[src/rtl/reel_pkg.sv]
// Shared definitions for the reel counter array: controller states and
// default parameter values.
package reel_pkg;

    localparam int DEF_N_CH    = 3;
    localparam int DEF_DIGIT_W = 4;
    localparam int DEF_MODULO  = 10;
    localparam int DEF_PRESC_W = 32;

    typedef enum logic [1:0] {
        IDLE   = 2'd0,
        SPIN   = 2'd1,
        RESULT = 2'd2
    } state_t;

endpackage

[src/rtl/reel_channel.sv]
// One reel: a prescale counter that advances a modulo digit once every
// `presc` enabled cycles.
module reel_channel
    import reel_pkg::*;
#(
    parameter int DIGIT_W = DEF_DIGIT_W,
    parameter int MODULO  = DEF_MODULO,
    parameter int PRESC_W = DEF_PRESC_W
) (
    input  logic               clk,
    input  logic               rst_n,
    input  logic               clear,
    input  logic               enable,
    input  logic [PRESC_W-1:0] presc,
    output logic [DIGIT_W-1:0] digit
);

    logic [PRESC_W-1:0] r_count;
    logic [DIGIT_W-1:0] r_digit;
    logic [PRESC_W-1:0] w_presc_eff;
    logic               w_step;

    // A zero prescale would never match count-1, so it behaves as one.
    assign w_presc_eff = (presc == '0) ? PRESC_W'(1) : presc;
    assign w_step      = (r_count == w_presc_eff - PRESC_W'(1));

    // NOTE: sequential state uses non-blocking assignments so every register
    // samples the pre-edge values of the others.
    always_ff @(posedge clk) begin
        if (!rst_n) begin
            r_count <= '0;
            r_digit <= '0;
        end else if (clear) begin
            r_count <= '0;
        end else if (enable) begin
            if (w_step) begin
                r_count <= '0;
                r_digit <= (r_digit == DIGIT_W'(MODULO - 1)) ? '0 : r_digit + DIGIT_W'(1);
            end else begin
                r_count <= r_count + PRESC_W'(1);
            end
        end
    end

    assign digit = r_digit;

endmodule

[src/rtl/reel_counter_array.sv]
// Array of independently prescaled digit reels with a start/stop/result
// controller and an all-digits-equal win flag.
module reel_counter_array
    import reel_pkg::*;
#(
    parameter int N_CH    = DEF_N_CH,
    parameter int DIGIT_W = DEF_DIGIT_W,
    parameter int MODULO  = DEF_MODULO,
    parameter int PRESC_W = DEF_PRESC_W
) (
    input  logic                    clk,
    input  logic                    rst_n,
    input  logic                    start,
    input  logic                    stop,
    input  logic [N_CH*PRESC_W-1:0] presc,
    output logic [N_CH*DIGIT_W-1:0] digits,
    output logic [N_CH-1:0]         running,
    output logic                    busy,
    output logic                    done,
    output logic                    win
);

    state_t                  r_state;
    state_t                  w_next_state;
    logic [N_CH*PRESC_W-1:0] r_presc;
    logic [N_CH-1:0]         r_running;
    logic                    r_win;

    logic                    w_accept;
    logic                    w_stop_hit;
    logic [N_CH-1:0]         w_stop_sel;
    logic [N_CH-1:0]         w_running_next;
    logic                    w_all_equal;

    assign w_accept   = (r_state == IDLE) && start;
    assign w_stop_hit = (r_state == SPIN) && stop;

    // Isolate the lowest set running bit: x & -x.
    assign w_stop_sel     = w_stop_hit ? (r_running & (~r_running + N_CH'(1))) : '0;
    assign w_running_next = r_running & ~w_stop_sel;

    // NOTE: every variable written in always_comb gets a default first so no
    // path leaves it unassigned and no latch is inferred.
    always_comb begin
        w_all_equal = 1'b1;
        for (int i = 1; i < N_CH; i++) begin
            if (digits[i*DIGIT_W +: DIGIT_W] != digits[DIGIT_W-1:0]) begin
                w_all_equal = 1'b0;
            end
        end
    end

    always_comb begin
        w_next_state = r_state;
        unique case (r_state)
            IDLE:    if (start) w_next_state = SPIN;
            SPIN:    if (stop && (w_running_next == '0)) w_next_state = RESULT;
            RESULT:  w_next_state = IDLE;
            default: w_next_state = IDLE;
        endcase
    end

    // NOTE: reset is synchronous; only control and latched-config registers
    // are cleared here, the channels clear their own state on the same rst_n.
    always_ff @(posedge clk) begin
        if (!rst_n) begin
            r_state   <= IDLE;
            r_presc   <= '0;
            r_running <= '0;
            r_win     <= 1'b0;
        end else begin
            r_state <= w_next_state;
            if (w_accept) begin
                r_presc   <= presc;
                r_running <= '1;
                r_win     <= 1'b0;
            end else begin
                r_running <= w_running_next;
                // Digits are already frozen here: the stopping channel's step is suppressed.
                if ((r_state == SPIN) && (w_next_state == RESULT)) begin
                    r_win <= w_all_equal;
                end
            end
        end
    end

    for (genvar g = 0; g < N_CH; g++) begin : g_ch
        reel_channel #(
            .DIGIT_W (DIGIT_W),
            .MODULO  (MODULO),
            .PRESC_W (PRESC_W)
        ) u_channel (
            .clk    (clk),
            .rst_n  (rst_n),
            .clear  (w_accept),
            .enable (r_running[g] & ~w_stop_sel[g]),
            .presc  (r_presc[g*PRESC_W +: PRESC_W]),
            .digit  (digits[g*DIGIT_W +: DIGIT_W])
        );
    end

    assign running = r_running;
    assign busy    = (r_state != IDLE);
    assign done    = (r_state == RESULT);
    assign win     = r_win;

endmodule

[config.mk]
export PLATFORM = ihp-sg13g2
export DESIGN_NAME = reel_counter_array
export DESIGN_NICKNAME = d
export VERILOG_FILES = /design/src/rtl/reel_pkg.sv /design/src/rtl/reel_channel.sv /design/src/rtl/reel_counter_array.sv
export SDC_FILE = /design/constraint.sdc
export NUM_CORES = 1
export LEC_CHECK = 0
export BUFFER_PORTS_ARGS = -buffer_cell sg13g2_buf_2
export CAP_MARGIN = 15
export CORE_MARGIN = 20
export CORE_UTILIZATION = 45
export CTS_BUF_LIST = sg13g2_buf_8
export DETAILED_ROUTE_END_ITERATION = 10
export GPL_ROUTABILITY_DRIVEN = 0
export PLACE_DENSITY = 0.65
export RECOVER_POWER = 50
export SLEW_MARGIN = 20
export SYNTH_ARGS = -nofsm -noshare
export SYNTH_HDL_FRONTEND = slang
export SYNTH_HIERARCHICAL = 1
export SYNTH_SLANG_ARGS = --single-unit
[constraint.sdc]
create_clock -name clk -period 2.8 [get_ports clk]
set_clock_uncertainty 0.15 [all_clocks]
set_input_delay 0 -clock clk [delete_from_list [all_inputs] [get_ports clk]]
set_output_delay 0 -clock clk [all_outputs]
set_load 0.05 [all_outputs]
# ---- After elaboration in Yosys (flattened, before gate mapping)
# Index checks and enable logic that the tools add are counted.
dict set report totals {
  latchBits 0
  romBits 0
  output_inout_bits 18
  memories 0
  reg_bits 210
  ram_bits 0
}
dict set report classes {
  n_shift 0
  reduce_logical 14
  mux 16
  eq_ne 11
  n_mul 0
  div 0
  bitwise_logic 12
  add_sub_neg 10
  order_cmp 0
}
# operator n
set ops {}
lappend ops {{$mux W32} 6}
lappend ops {{$add A32 B1 Y32 const B} 3}
lappend ops {{$eq A32 B32 Y1} 3}
lappend ops {{$logic_not A32 Y1} 3}
lappend ops {{$sub A32 B1 Y32 const B} 3}
lappend ops {{$add A4 B1 Y4 const B} 3}
lappend ops {{$eq A4 B4 Y1 const B} 3}
lappend ops {{$mux W4} 3}
lappend ops {{$reduce_and A3 Y1} 3}
lappend ops {{$ne A4 B4 Y1} 2}
lappend ops {{$and A3 B3 Y3} 2}
lappend ops {{$mux W3} 2}
lappend ops {{$not A3 Y3} 2}
lappend ops {{$not A1 Y1} 5}
lappend ops {{$eq A2 B2 Y1 const B} 2}
lappend ops {{$logic_and A1 B1 Y1} 4}
lappend ops {{$mux W2} 2}
lappend ops {{$pmux W2 S2} 1}
lappend ops {{$add A3 B1 Y3 const B} 1}
lappend ops {{$and A1 B1 Y1} 3}
lappend ops {{$logic_not A3 Y1} 1}
lappend ops {{$eq A2 B1 Y1 const B} 1}
lappend ops {{$logic_not A2 Y1} 1}
lappend ops {{$mux W1} 2}
lappend ops {{2 further kinds} 2}

# ---- Longest topological paths before layout
# Gate-level depths: netlist of run 1.
dict set report depth {
  ltp_word 12
  depth_mapped 14
  mapped_depth_nobuf 12
}

# ---- Modules after synthesis
# Netlist of run 1, hierarchy kept.
# module n_inst cells_each area_each_um2 seq_area_each_um2
set modules_own_cells {}
lappend modules_own_cells {reel_channel 3 397 5649.9 1763.6}
lappend modules_own_cells {reel_counter_array 1 357 8505.8 4996.9}

# ---- Worst setup path before layout of run 1
# Ideal clock, no wire load.
dict set report synth_timing {
  path_type {register to register}
  startpoint {reg r_running[0] (netlist: running[0])}
  endpoint {reg g_ch[2].u_channel.r_count[31]}
  t_arrival_ps 2240
  stages_incl_launch_ff 13
  required_time_ps 2531
  slack_ps 291
  setup_ps 119
  cell_sequence {dfrbpq_1 nor3_1 nor2_1 nand4_1 buf_4 nor4_2 nand4_1 nor4_2 nand4_1 nor4_2 nand4_1 xnor2_1 nor2_2}
}
dict set report synth_via {
  elab_chain_len 6
}
# element line_no
set synth_rtl {}
lappend synth_rtl {{start, declared} reel_counter_array.sv:26} ;# logic [N_CH-1:0] r_running;
lappend synth_rtl {{start signal, assigned} reel_counter_array.sv:78} ;# r_running <= w_running_next;
lappend synth_rtl {{$not A3 Y3} reel_counter_array.sv:39} ;# assign w_stop_sel = w_stop_hit ? (r_running & (~r_running + N_CH'(1))) : '0;
lappend synth_rtl {{$add A3 B1 Y3} reel_counter_array.sv:39}
lappend synth_rtl {{$and A3 B3 Y3} reel_counter_array.sv:39}
lappend synth_rtl {{$mux W3} reel_counter_array.sv:39}
lappend synth_rtl {{$not A1 Y1} reel_counter_array.sv:96} ;# .enable (r_running[g] & ~w_stop_sel[g]),
lappend synth_rtl {{$and A1 B1 Y1} reel_counter_array.sv:96}
lappend synth_rtl {{end signal, assigned} reel_channel.sv:40} ;# r_count <= r_count + PRESC_W'(1);
lappend synth_rtl {{end, declared} reel_channel.sv:18} ;# logic [PRESC_W-1:0] r_count;
# Every way passes these cells.
# A chain may end at the register's enable or synchronous reset.

# ---- Final worst setup path of run 1
dict set report layout_timing {
  startpoint {reg r_state[1]}
  endpoint {reg g_ch[2].u_channel.r_count[30]}
}
dict set report layout_via {
  elab_chain_len 5
}
# element line_no
set layout_rtl {}
lappend layout_rtl {{start, declared} reel_counter_array.sv:23} ;# state_t r_state;
lappend layout_rtl {{start signal, assigned} reel_counter_array.sv:72} ;# r_state <= w_next_state;
lappend layout_rtl {{$eq A2 B1 Y1} reel_counter_array.sv:36} ;# assign w_stop_hit = (r_state == SPIN) && stop;
lappend layout_rtl {{$logic_and A1 B1 Y1} reel_counter_array.sv:36}
lappend layout_rtl {{$mux W3} reel_counter_array.sv:39}
lappend layout_rtl {{$not A1 Y1} reel_counter_array.sv:96}
lappend layout_rtl {{$and A1 B1 Y1} reel_counter_array.sv:96}
# Parallel ways exist; a longest one is shown, timed or not.

==> results of run 1 <==
[layout make-up]
class	count	area, um^2
fillers	3112	25900
multi-input cells	1188	13500
repair buffers	308	3340
clock buffers	33	778
inverters	51	283
flip-flops and latches	210	10300
tie cells	210	1520
clock inverters	2	18.1
[registers in the layout, summed over array words and instances, names as in the netlist]
register,cells
g_ch.u_channel/digit,12
g_ch.u_channel/r_count,96
win,1
running,3
r_presc,96
r_state,2
[critical path, cell delays in order, from the launching register on]
cell,delay [ns]
dfrbpq_1,0.20
nand3b_1,0.12
nor3_1,0.07
nor2_1,0.18
nand4_1,0.20
nor4_2,0.24
nand4_1,0.16
buf_2,0.12
nor4_2,0.20
nand4_1,0.20
nor4_2,0.17
buf_1,0.17
nand3_1,0.12
xor2_1,0.12
nor2_1,0.05
[metal layers]
metal / routed length [um] / up-vias / track usage
Metal5: 8 / - / 0
Metal4: 1520 / 2 / 0.00129
Metal3: 22000 / 270 / 0.133
Metal2: 26200 / 5213 / 0.207
Metal1: - / 6234 / -
[cell usage after synthesis, drive strengths merged]
| master | count | area (um^2) |
|---|---|---|
| and2 | 131 | 1190 |
| or3 | 31 | 399 |
| or4 | 21 | 305 |
| inv | 51 | 283 |
| mux2 | 108 | 1960 |
| xnor2 | 108 | 1570 |
| a22oi | 11 | 119 |
| nor4 | 48 | 719 |
| dfrbpq | 210 | 10300 |
| nand2 | 68 | 504 |
| nand4 | 82 | 893 |
| o21ai | 60 | 544 |
| nand2b | 13 | 118 |
| nand3 | 62 | 562 |
| buf | 95 | 1330 |
| nor2 | 163 | 1220 |
| and3 | 15 | 191 |
| or2 | 12 | 109 |
| a221oi | 9 | 131 |
| a21oi | 19 | 172 |
| a21o | 26 | 330 |
| nand3b | 7 | 88.9 |
| xor2 | 84 | 1220 |
| nor3 | 76 | 798 |
| nor2b | 19 | 172 |
| and4 | 15 | 218 |
| tiehi | 4 | 29.0 |
[report_power, final]
part / internal, mW / switching (mW) / total (mW)
Combinational: 0.518 / 0.529 / 1.05
Sequential: 4.18 / 0.0986 / 4.28
Clock: 0.874 / 0.773 / 1.65
Total: 5.57 / 1.40 / 6.98
[metrics by stage]
step / utilization / instances / TNS, ns
after floorplan: - / 1754 / 0
after global placement: 0.491 / 1861 / 0
after detailed placement: 0.491 / 1861 / 0
after CTS: 0.534 / 1994 / 0
after global routing: 0.535 / 2002 / -0.0107
final: 0.535 / 2002 / 0
[cells by family (layout without fill, tap and decap cells)]
| group | Yosys count | after routing | share of synthesized area |
|---|---|---|---|
| mux | 108 | 108 | 0.0770 |
| buf+inv | 146 | 394 | 0.0634 |
| flops | 210 | 210 | 0.404 |
| compound gates | 125 | 125 | 0.0509 |
| other cells | 4 | 210 | 0.00114 |
| simple gates | 763 | 763 | 0.294 |
| xor+xnor | 192 | 192 | 0.109 |
[placed cells by master (no fill, tap or decap), types with 11 or more instances in the layout]
| cell | Yosys | layout |
|---|---|---|
| dfrbpq_1 | 210 | 210 |
| tiehi | 4 | 210 |
| nor4_1 | 30 | 30 |
| or3_1 | 28 | 28 |
| and2_1 | 131 | 131 |
| a21oi_1 | 19 | 19 |
| nand4_1 | 82 | 82 |
| a22oi_1 | 11 | 11 |
| nor3_1 | 61 | 59 |
| nor3_2 | 15 | 17 |
| or2_1 | 12 | 12 |
| mux2_1 | 108 | 108 |
| buf_1 | 44 | 103 |
| nor2_1 | 154 | 154 |
| nor4_2 | 18 | 18 |
| xnor2_1 | 108 | 108 |
| xor2_1 | 84 | 84 |
| buf_2 | 21 | 104 |
| nand3_1 | 62 | 62 |
| inv_1 | 48 | 48 |
| or4_1 | 21 | 21 |
| a21o_1 | 26 | 26 |
| o21ai_1 | 60 | 60 |
| nand2b_1 | 13 | 13 |
| buf_8 | 12 | 34 |
| and4_1 | 15 | 15 |
| dlygate4sd3_1 | 0 | 98 |
| nand2_1 | 65 | 65 |
| nor2b_1 | 19 | 19 |
[worst max-delay path by stage]
stage / endpoint / start
floorplan: g_ch[2].u_channel/r_count[31] / running[0]
global placement: g_ch[1].u_channel/r_count[20] / r_presc[33]
detailed placement: g_ch[1].u_channel/r_count[19] / r_presc[33]
CTS: g_ch[1].u_channel/r_count[19] / r_presc[33]
global route: g_ch[0].u_channel/r_count[31] / r_state[1]
finish: g_ch[2].u_channel/r_count[30] / r_state[1]
[repair_timing]
| action | CTS | global route |
|---|---|---|
| hold buffers | 98 | 0 |
| endpoints found under the hold margin | 101 | 0 |
| resized for setup | 0 | 2 |
| setup buffers | 0 | 8 |
| setup endpoints to repair | 0 | 49 |
==> impl_metrics.ini, run 1 <==
[global_routing]
antenna_found_initial = 0
grt_usage = 0.0835
grt_max_degree = 9
grt_remaining_overflow = 0
grt_pass1_vias = 12000
grt_pass1_wl_um = 78100

[flow_run]
maxCapViolCount = 0

[clocking]
clock-sinks = 210
cts_tree = built
cts_buffers = 32
cts_root_buf = buf_8
clk_pin_slew_ns = 0.03
insertion_delay_ns = 0.28
cts.path.max_buffers = 3
htreeDepth = 2

[detailed_routing]
dr_total_vias = 11700
wl_per_cell_um = 24.9
ant_nets = 0
drtIter0Drc = 573
routed_via_density = 5.85
firstDrtPassIters = 5
drcViolationCount = 0
wirelength_um = 49800

[critical_path]
reg2reg_slack_ns = 0.21
crit_fanout = 5
start_kind = flip-flop
cp.required_ns = 2.80
worst-endpoint-arrival_ns = 2.59
setup.worst_path.class = flip-flop to flip-flop
end_kind = flip-flop
ff2ff_path_depth = 14
r2r_end = g_ch[2].u_channel/r_count[30]
r2r_start = r_state[1]

[pwr]
irDropWorstVdd_mv = 4.43
finalPower_mw = 6.98
leakage_nw = 1770
cellPowerDensity_mw_per_mm2 = 234

[floorplan]
fp.dieH_um = 278
fp.dieW_um = 278
tap_cells = 0
num_rows = 62
dieArea_mm2 = 0.0772
core_area_mm2 = 0.0557
initial_core_util = 0.457
boundaryPins = 118

[placed_design]
hpwl_um = 38900
io_buffers = 117
pre_cts_ws_ns = 0.119
place_area_mm2 = 0.0273

[final_layout]
final_area_mm2 = 0.0298
drive_gt1_frac = 0.100
antenna_cells = 0
layout.nets = 2101
area_growth_pct = 17.0

[status]
status = complete, no violations

[timing]
post-route-min-period_ns = 2.59
maxSlewViolCount = 0
maxSlewHeadroom = 0.842
finalSetupViolations = 0
finalHoldViolCount = 0
tightest_slew_ns = 0.396
clock.fmax_mhz = 386
hold-worst-slack_ns = 0.179
drv_fanout = 0
timing.final.crit_share = 0.924
layout_setup_ws_ns = 0.211

[logic_synthesis]
synth.avg_cell_area_um2 = 16.4
syn_area_mm2 = 0.0255
yosys_warnings = 6
ys_seq_elements = 210
ys_seq_area_frac = 0.404
postSynthCellCount = 1548
yosysUniqueCellTypes = 38

[min_path]
hold_class = input pin to flip-flop
whs_endpoint = r_state[0]
min_from = stop
hold_depth = 4
(Power assumes the default switching activity.)
==> inputs of run 2 (changes only) <==
--- a/config.mk
+++ b/config.mk
@@ -12,10 +12,9 @@
 export CTS_BUF_LIST = sg13g2_buf_8
 export DETAILED_ROUTE_END_ITERATION = 10
 export GPL_ROUTABILITY_DRIVEN = 0
-export PLACE_DENSITY = 0.65
+export PLACE_DENSITY = 0.64
 export RECOVER_POWER = 50
 export SLEW_MARGIN = 20
 export SYNTH_ARGS = -nofsm -noshare
 export SYNTH_HDL_FRONTEND = slang
-export SYNTH_HIERARCHICAL = 1
 export SYNTH_SLANG_ARGS = --single-unit
==> run 2 against run 1 <==
Against the previous run:
- hold slack gained 0.025 ns
- wire length is 2.3% lower
- combinational power hardly changed
- maximum frequency decreased by 0.26%
- largest power group unchanged
==> impl_metrics.ini, run 2 <==
[status]
status = complete, no violations

[global_routing]
grt_max_degree = 9
grt_usage = 0.0797
antenna_found_initial = 0
grt_remaining_overflow = 0
grt_pass1_wl_um = 77200
grt_pass1_vias = 12000

[logic_synthesis]
ys_seq_area_frac = 0.393
syn_area_mm2 = 0.0262
synth_top_cell_area_share = 0.393
yosys_warnings = 1
synth_top_cell_by_area = dfrbpq_1
synth_area_leaders = dfrbpq_1 39%, mux2_1 8.0%, buf_1 5.2%
synth.avg_cell_area_um2 = 15.5
yosys-top-cells-count = 210 x dfrbpq_1, 188 x buf_1, 130 x and2_1, 128 x nor2_1, 115 x mux2_1
ys.flop_type = dfrbpq_1
yosysUniqueCellTypes = 36
ys_seq_elements = 210
postSynthCellCount = 1691
synth_most_common_cell = dfrbpq_1

[clocking]
htreeDepth = 2
insertion_delay_ns = 0.27
clk_pin_slew_ns = 0.03
cts_buffers = 32
clock-sinks = 210
cts.path.max_buffers = 3
cts_root_buf = buf_8
cts_tree = built

[timing]
drv_fanout = 0
hold-worst-slack_ns = 0.204
tns_ns = 0
finalSetupViolations = 0
maxSlewHeadroom = 0.837
maxSlewViolCount = 0
clock.fmax_mhz = 385
finalHoldViolCount = 0
rsz0062_at_grt = no
tightest_slew_ns = 0.410
post-route-min-period_ns = 2.60
timing.final.crit_share = 0.927

[floorplan]
initial_core_util = 0.457
boundaryPins = 118
fp.dieW_um = 281
core_area_mm2 = 0.0573
fp.dieH_um = 281
num_rows = 63
tap_cells = 0
dieArea_mm2 = 0.0790

[min_path]
min_from = g_ch[2].u_channel.r_count[23]
hold_depth = 2
hold_class = flip-flop to flip-flop
whs_endpoint = g_ch[2].u_channel.r_count[23]

[detailed_routing]
top_layer_used = Metal5
wl_metal4_um = 1290
drtIter0Drc = 492
drcViolationCount = 0
wl_per_cell_um = 24.1
wirelength_um = 48600
wl_metal2_um = 25900
metal3_length_um = 21400
ant_nets = 0
dr_total_vias = 11600
firstDrtPassIters = 5
routed_via_density = 5.75

[critical_path]
end_kind = flip-flop
cp_slowest_cell = or4_1
ff2ff_path_depth = 12
crit_family = simple AND/OR/NAND/NOR gates
r2r_start = r_presc[8]
cp.buffers_inverters = 3
reg2reg_slack_ns = 0.20
crit_path_max_incr_delay_ns = 0.26
setup.worst_path.class = flip-flop to flip-flop
crit_chain = nor4_2 > nand4_1 > buf_2 > buf_1 > nor4_2 > a21oi_2 > a221oi_1 > nand4_1 > or4_1 > o21ai_1 > buf_1 > nor2_2
start_kind = flip-flop
r2r_end = g_ch[0].u_channel.r_count[8]
cp.required_ns = 2.79
worst-endpoint-arrival_ns = 2.59
crit_fanout = 7

[flow_run]
maxCapViolCount = 0

[pwr]
cellPowerDensity_mw_per_mm2 = 232
leakage_nw = 1860
irDropWorstVdd_mv = 4.36
finalPower_mw = 6.91

[final_layout]
fill_cells = 3280
area_growth_pct = 14.0
layout.nets = 2111
drive_gt1_frac = 0.0969
mostFrequentLayoutCells = 210 x dfrbpq_1, 210 x tiehi, 130 x and2_1
antenna_cells = 0

[placed_design]
io_buffers = 117
hpwl_um = 38700
[run 2: cell count changes in the layout (fill, tap and decap cells not counted), sizes merged, moves of 10 or more]
cell	delta
nand4	-26
xnor2	-26
a21oi	+24
a21o	-19
nor3	-18
nand2b	+16
nor2b	+14
buf	+13
or3	-13
and3	+11
xor2	+10
[run 2: where the power goes]
group | internal, mW | switching (mW) | total, mW
Clock | 0.874 | 0.739 | 1.61
Combinational | 0.509 | 0.517 | 1.03
Sequential | 4.18 | 0.0880 | 4.27
Total | 5.56 | 1.34 | 6.91
[run 2: how the worst max path moves through the flow]
stage          cells after the start        start                             to  slack (ns)
2_1_floorplan                     14   running[0]  g_ch[2].u_channel.r_count[31]        0.52
5_1_grt                           12  r_presc[68]  g_ch[2].u_channel.r_count[11]       0.004
3_3_place_gp                      10   r_presc[8]   g_ch[0].u_channel.r_count[6]        0.20
4_1_cts                           10   r_presc[8]   g_ch[0].u_channel.r_count[8]        0.13
3_5_place_dp                      10   r_presc[8]   g_ch[0].u_channel.r_count[6]        0.16
6_report                          12   r_presc[8]   g_ch[0].u_channel.r_count[8]        0.20
[run 2: what timing repair did]
action,4_1_cts,5_1_grt
setup buffers,0,6
endpoints found under the hold margin,106,0
resized for setup,0,3
hold buffers,107,0
endpoints found under the setup margin,0,53
[run 2: worst register-to-register path: cells and delay by family (launching register included)]
family                 cells  stage delay, ns
AO/OA/AOI/OAI              3            0.42
flip-flops                 1            0.22
AND/OR/NAND/NOR            6            1.18
buffers and inverters      3            0.50
[run 2: metrics by stage]
step                      utilization  setup WS, ns  instance area [um^2]  cells
after global routing            0.521       0.00412                 29800   2013
after global placement          0.476         0.202                 27200   1864
final                           0.521         0.205                 29800   2013
after detailed placement        0.476         0.163                 27200   1864
after floorplan                     -         0.516                 27700   1900
after CTS                       0.520         0.135                 29800   2007
[run 2: logic make-up after synthesis]
family / count (synthesis) / share of synthesized area
and+or+nand+nor: 760 / 0.282
buffers and inverters: 295 / 0.0960
DFF: 210 / 0.393
xor gates and xnor gates: 176 / 0.0977
AOI/OAI and AO/OA: 134 / 0.0514
muxes: 115 / 0.0798
other: 1 / 0.000278
[run 2: area by class of cell]
class / count / area [um^2] / share of cell area
clock inverter: 3 / 21.8 / 0.000730
clock buffer: 33 / 778 / 0.0261
sequential: 210 / 10300 / 0.345
tie: 210 / 1520 / 0.0511
timing repair buffer: 330 / 3600 / 0.121
multi-input combinational: 1185 / 13400 / 0.449
inverter: 42 / 229 / 0.00767
[run 2: metal layers]
layer,vias up,track usage
Metal5,-,0
Metal4,2,0.00168
Metal3,194,0.128
Metal2,5144,0.197
Metal1,6235,-
==> inputs of run 3 (changes only) <==
--- a/config.mk
+++ b/config.mk
@@ -7,6 +7,7 @@
 export LEC_CHECK = 0
 export BUFFER_PORTS_ARGS = -buffer_cell sg13g2_buf_2
 export CAP_MARGIN = 15
+export CORE_ASPECT_RATIO = 0.75
 export CORE_MARGIN = 20
 export CORE_UTILIZATION = 45
 export CTS_BUF_LIST = sg13g2_buf_8
==> run 3 against run 2 <==
Against the previous run:
- power up 0.67%
- design area increased by 0.32%
- final cell count up 0.65%
- critical path depth is 3 higher
- first-iteration DRC count up 8.3%
- combinational power about the same
- maximum frequency decreased by 1.3%
- critical path type unchanged
==> impl_metrics.ini, run 3 (synthesized netlist as in run 2, its figures left out) <==
[critical_path]
path_depth = 15
cp_slowest_cell = nand4_1
crit_chain = nor4_2 > nand4_1 > buf_2 > buf_1 > nor4_2 > buf_1 > mux2_1 > a22oi_1 > and2_2 > nand3_1 > o21ai_1 > buf_2 > buf_8 > buf_1 > nor2_2
worst-endpoint-arrival_ns = 2.64
ff2ff_path_depth = 15
reg2reg_slack_ns = 0.17
r2r_end = g_ch[0].u_channel.r_count[0]
cp.buffers_inverters = 6
r2r_start = r_presc[11]
end_kind = flip-flop
crit_top_cell = buf_1
crit_fanout = 7
start_kind = flip-flop
setup.worst_path.class = flip-flop to flip-flop
cp.required_ns = 2.81
crit_family = simple AND/OR/NAND/NOR gates
crit_path_max_incr_delay_ns = 0.26

[flow_run]
maxCapViolCount = 0

[final_layout]
antenna_cells = 0
layout.nets = 2126
final_area_mm2 = 0.0299
final_cells = 2026
mostFrequentLayoutCells = 210 x tiehi, 209 x dfrbpq_1, 135 x buf_1
drive_gt1_frac = 0.0972
area_growth_pct = 14.4
layout_commonest_cell = tiehi

[clocking]
clk_pin_slew_ns = 0.03
cts_root_buf = buf_8
htreeDepth = 2
cts.path.max_buffers = 3
insertion_delay_ns = 0.29
cts_tree = built
clock-sinks = 210
cts_buffers = 32

[floorplan]
fp.dieH_um = 249
dieArea_mm2 = 0.0792
initial_core_util = 0.461
tap_cells = 0
fp.dieW_um = 318
num_rows = 54
boundaryPins = 118
core_area_mm2 = 0.0567

[global_routing]
grt_pass1_vias = 12000
grt_usage = 0.0824
antenna_found_initial = 0
grt_pass1_wl_um = 79100
grt_remaining_overflow = 0
grt_max_degree = 9

[timing]
tightest_slew_ns = 0.454
finalHoldViolCount = 0
maxSlewHeadroom = 0.819
rsz0062_at_grt = no
post-route-min-period_ns = 2.63
tns_ns = 0
drv_fanout = 0
finalSetupViolations = 0
timing.final.crit_share = 0.939
maxSlewViolCount = 0
clock.fmax_mhz = 380

[pwr]
irDropWorstVdd_mv = 10.1
leakage_nw = 1820
cellPowerDensity_mw_per_mm2 = 233
finalPower_mw = 6.96

[placed_design]
io_buffers = 117
place_area_mm2 = 0.0274
hpwl_um = 39800
dp.cells = 1876

[min_path]
min_from = rst_n
whs_endpoint = r_presc[68]
hold_depth = 3
hold_class = input pin to flip-flop

[status]
status = complete, no violations

[detailed_routing]
wirelength_um = 50500
drcViolationCount = 0
wl_per_cell_um = 24.9
dr_total_vias = 11600
firstDrtPassIters = 4
ant_nets = 0
routed_via_density = 5.74
drtIter0Drc = 533
-- run 3: per-stage QoR --
step	hold WS (ns)	utilization	setup slack, ns
floorplan	-0.0634	-	0.516
global placement	0.0532	0.483	0.232
detailed placement	0.0683	0.483	0.151
CTS	0.139	0.525	0.138
global route	0.139	0.527	0.0112
finish	0.156	0.527	0.171
-- run 3: worst min-delay path: cells and delay by family --
family	cells	cell delay (ns)
buffers and inverters	2	0.48
and+or+nand+nor	1	0.08
-- run 3: worst max path at each step --
stage / slack [ns] / to / from
detailed placement: 0.15 / g_ch[1].u_channel.r_count[28] / r_presc[34]
global route: 0.01 / g_ch[0].u_channel.r_count[3] / r_presc[11]
floorplan: 0.52 / g_ch[2].u_channel.r_count[31] / running[0]
finish: 0.17 / g_ch[0].u_channel.r_count[0] / r_presc[11]
global placement: 0.23 / g_ch[1].u_channel.r_count[31] / r_presc[34]
CTS: 0.14 / g_ch[1].u_channel.r_count[28] / r_presc[34]
-- run 3: routing by layer --
metal / up-vias / part of all wire / routed length [um] / track usage
Metal3: 204 / 0.47 / 23900 / 0.143
Metal1: 6266 / - / - / -
Metal2: 5151 / 0.51 / 25500 / 0.191
Metal4: 2 / 0.020 / 1030 / 0.000378
Metal5: - / 0.00022 / 11 / 0
-- run 3: area by class of cell --
type / instances / area, um^2
multi-input combinational: 1185 / 13400
sequential: 210 / 10300
inverter: 42 / 229
timing repair buffer: 345 / 3700
clock buffer: 33 / 778
clock inverter: 1 / 18.1
fill: 3217 / 26800
tie: 210 / 1520
-- run 3: where the power goes --
| part | switching (mW) | internal (mW) |
|---|---|---|
| combinational | 0.532 | 0.517 |
| clock | 0.765 | 0.875 |
| sequential | 0.0846 | 4.18 |
| total | 1.38 | 5.57 |
-- run 3: what timing repair did --
action                                 4_1_cts  5_1_grt
setup endpoints to repair                    0       58
hold buffers                               100        0
endpoints found under the hold margin      102        0
resized for setup                            0        5
setup buffers                                0       16
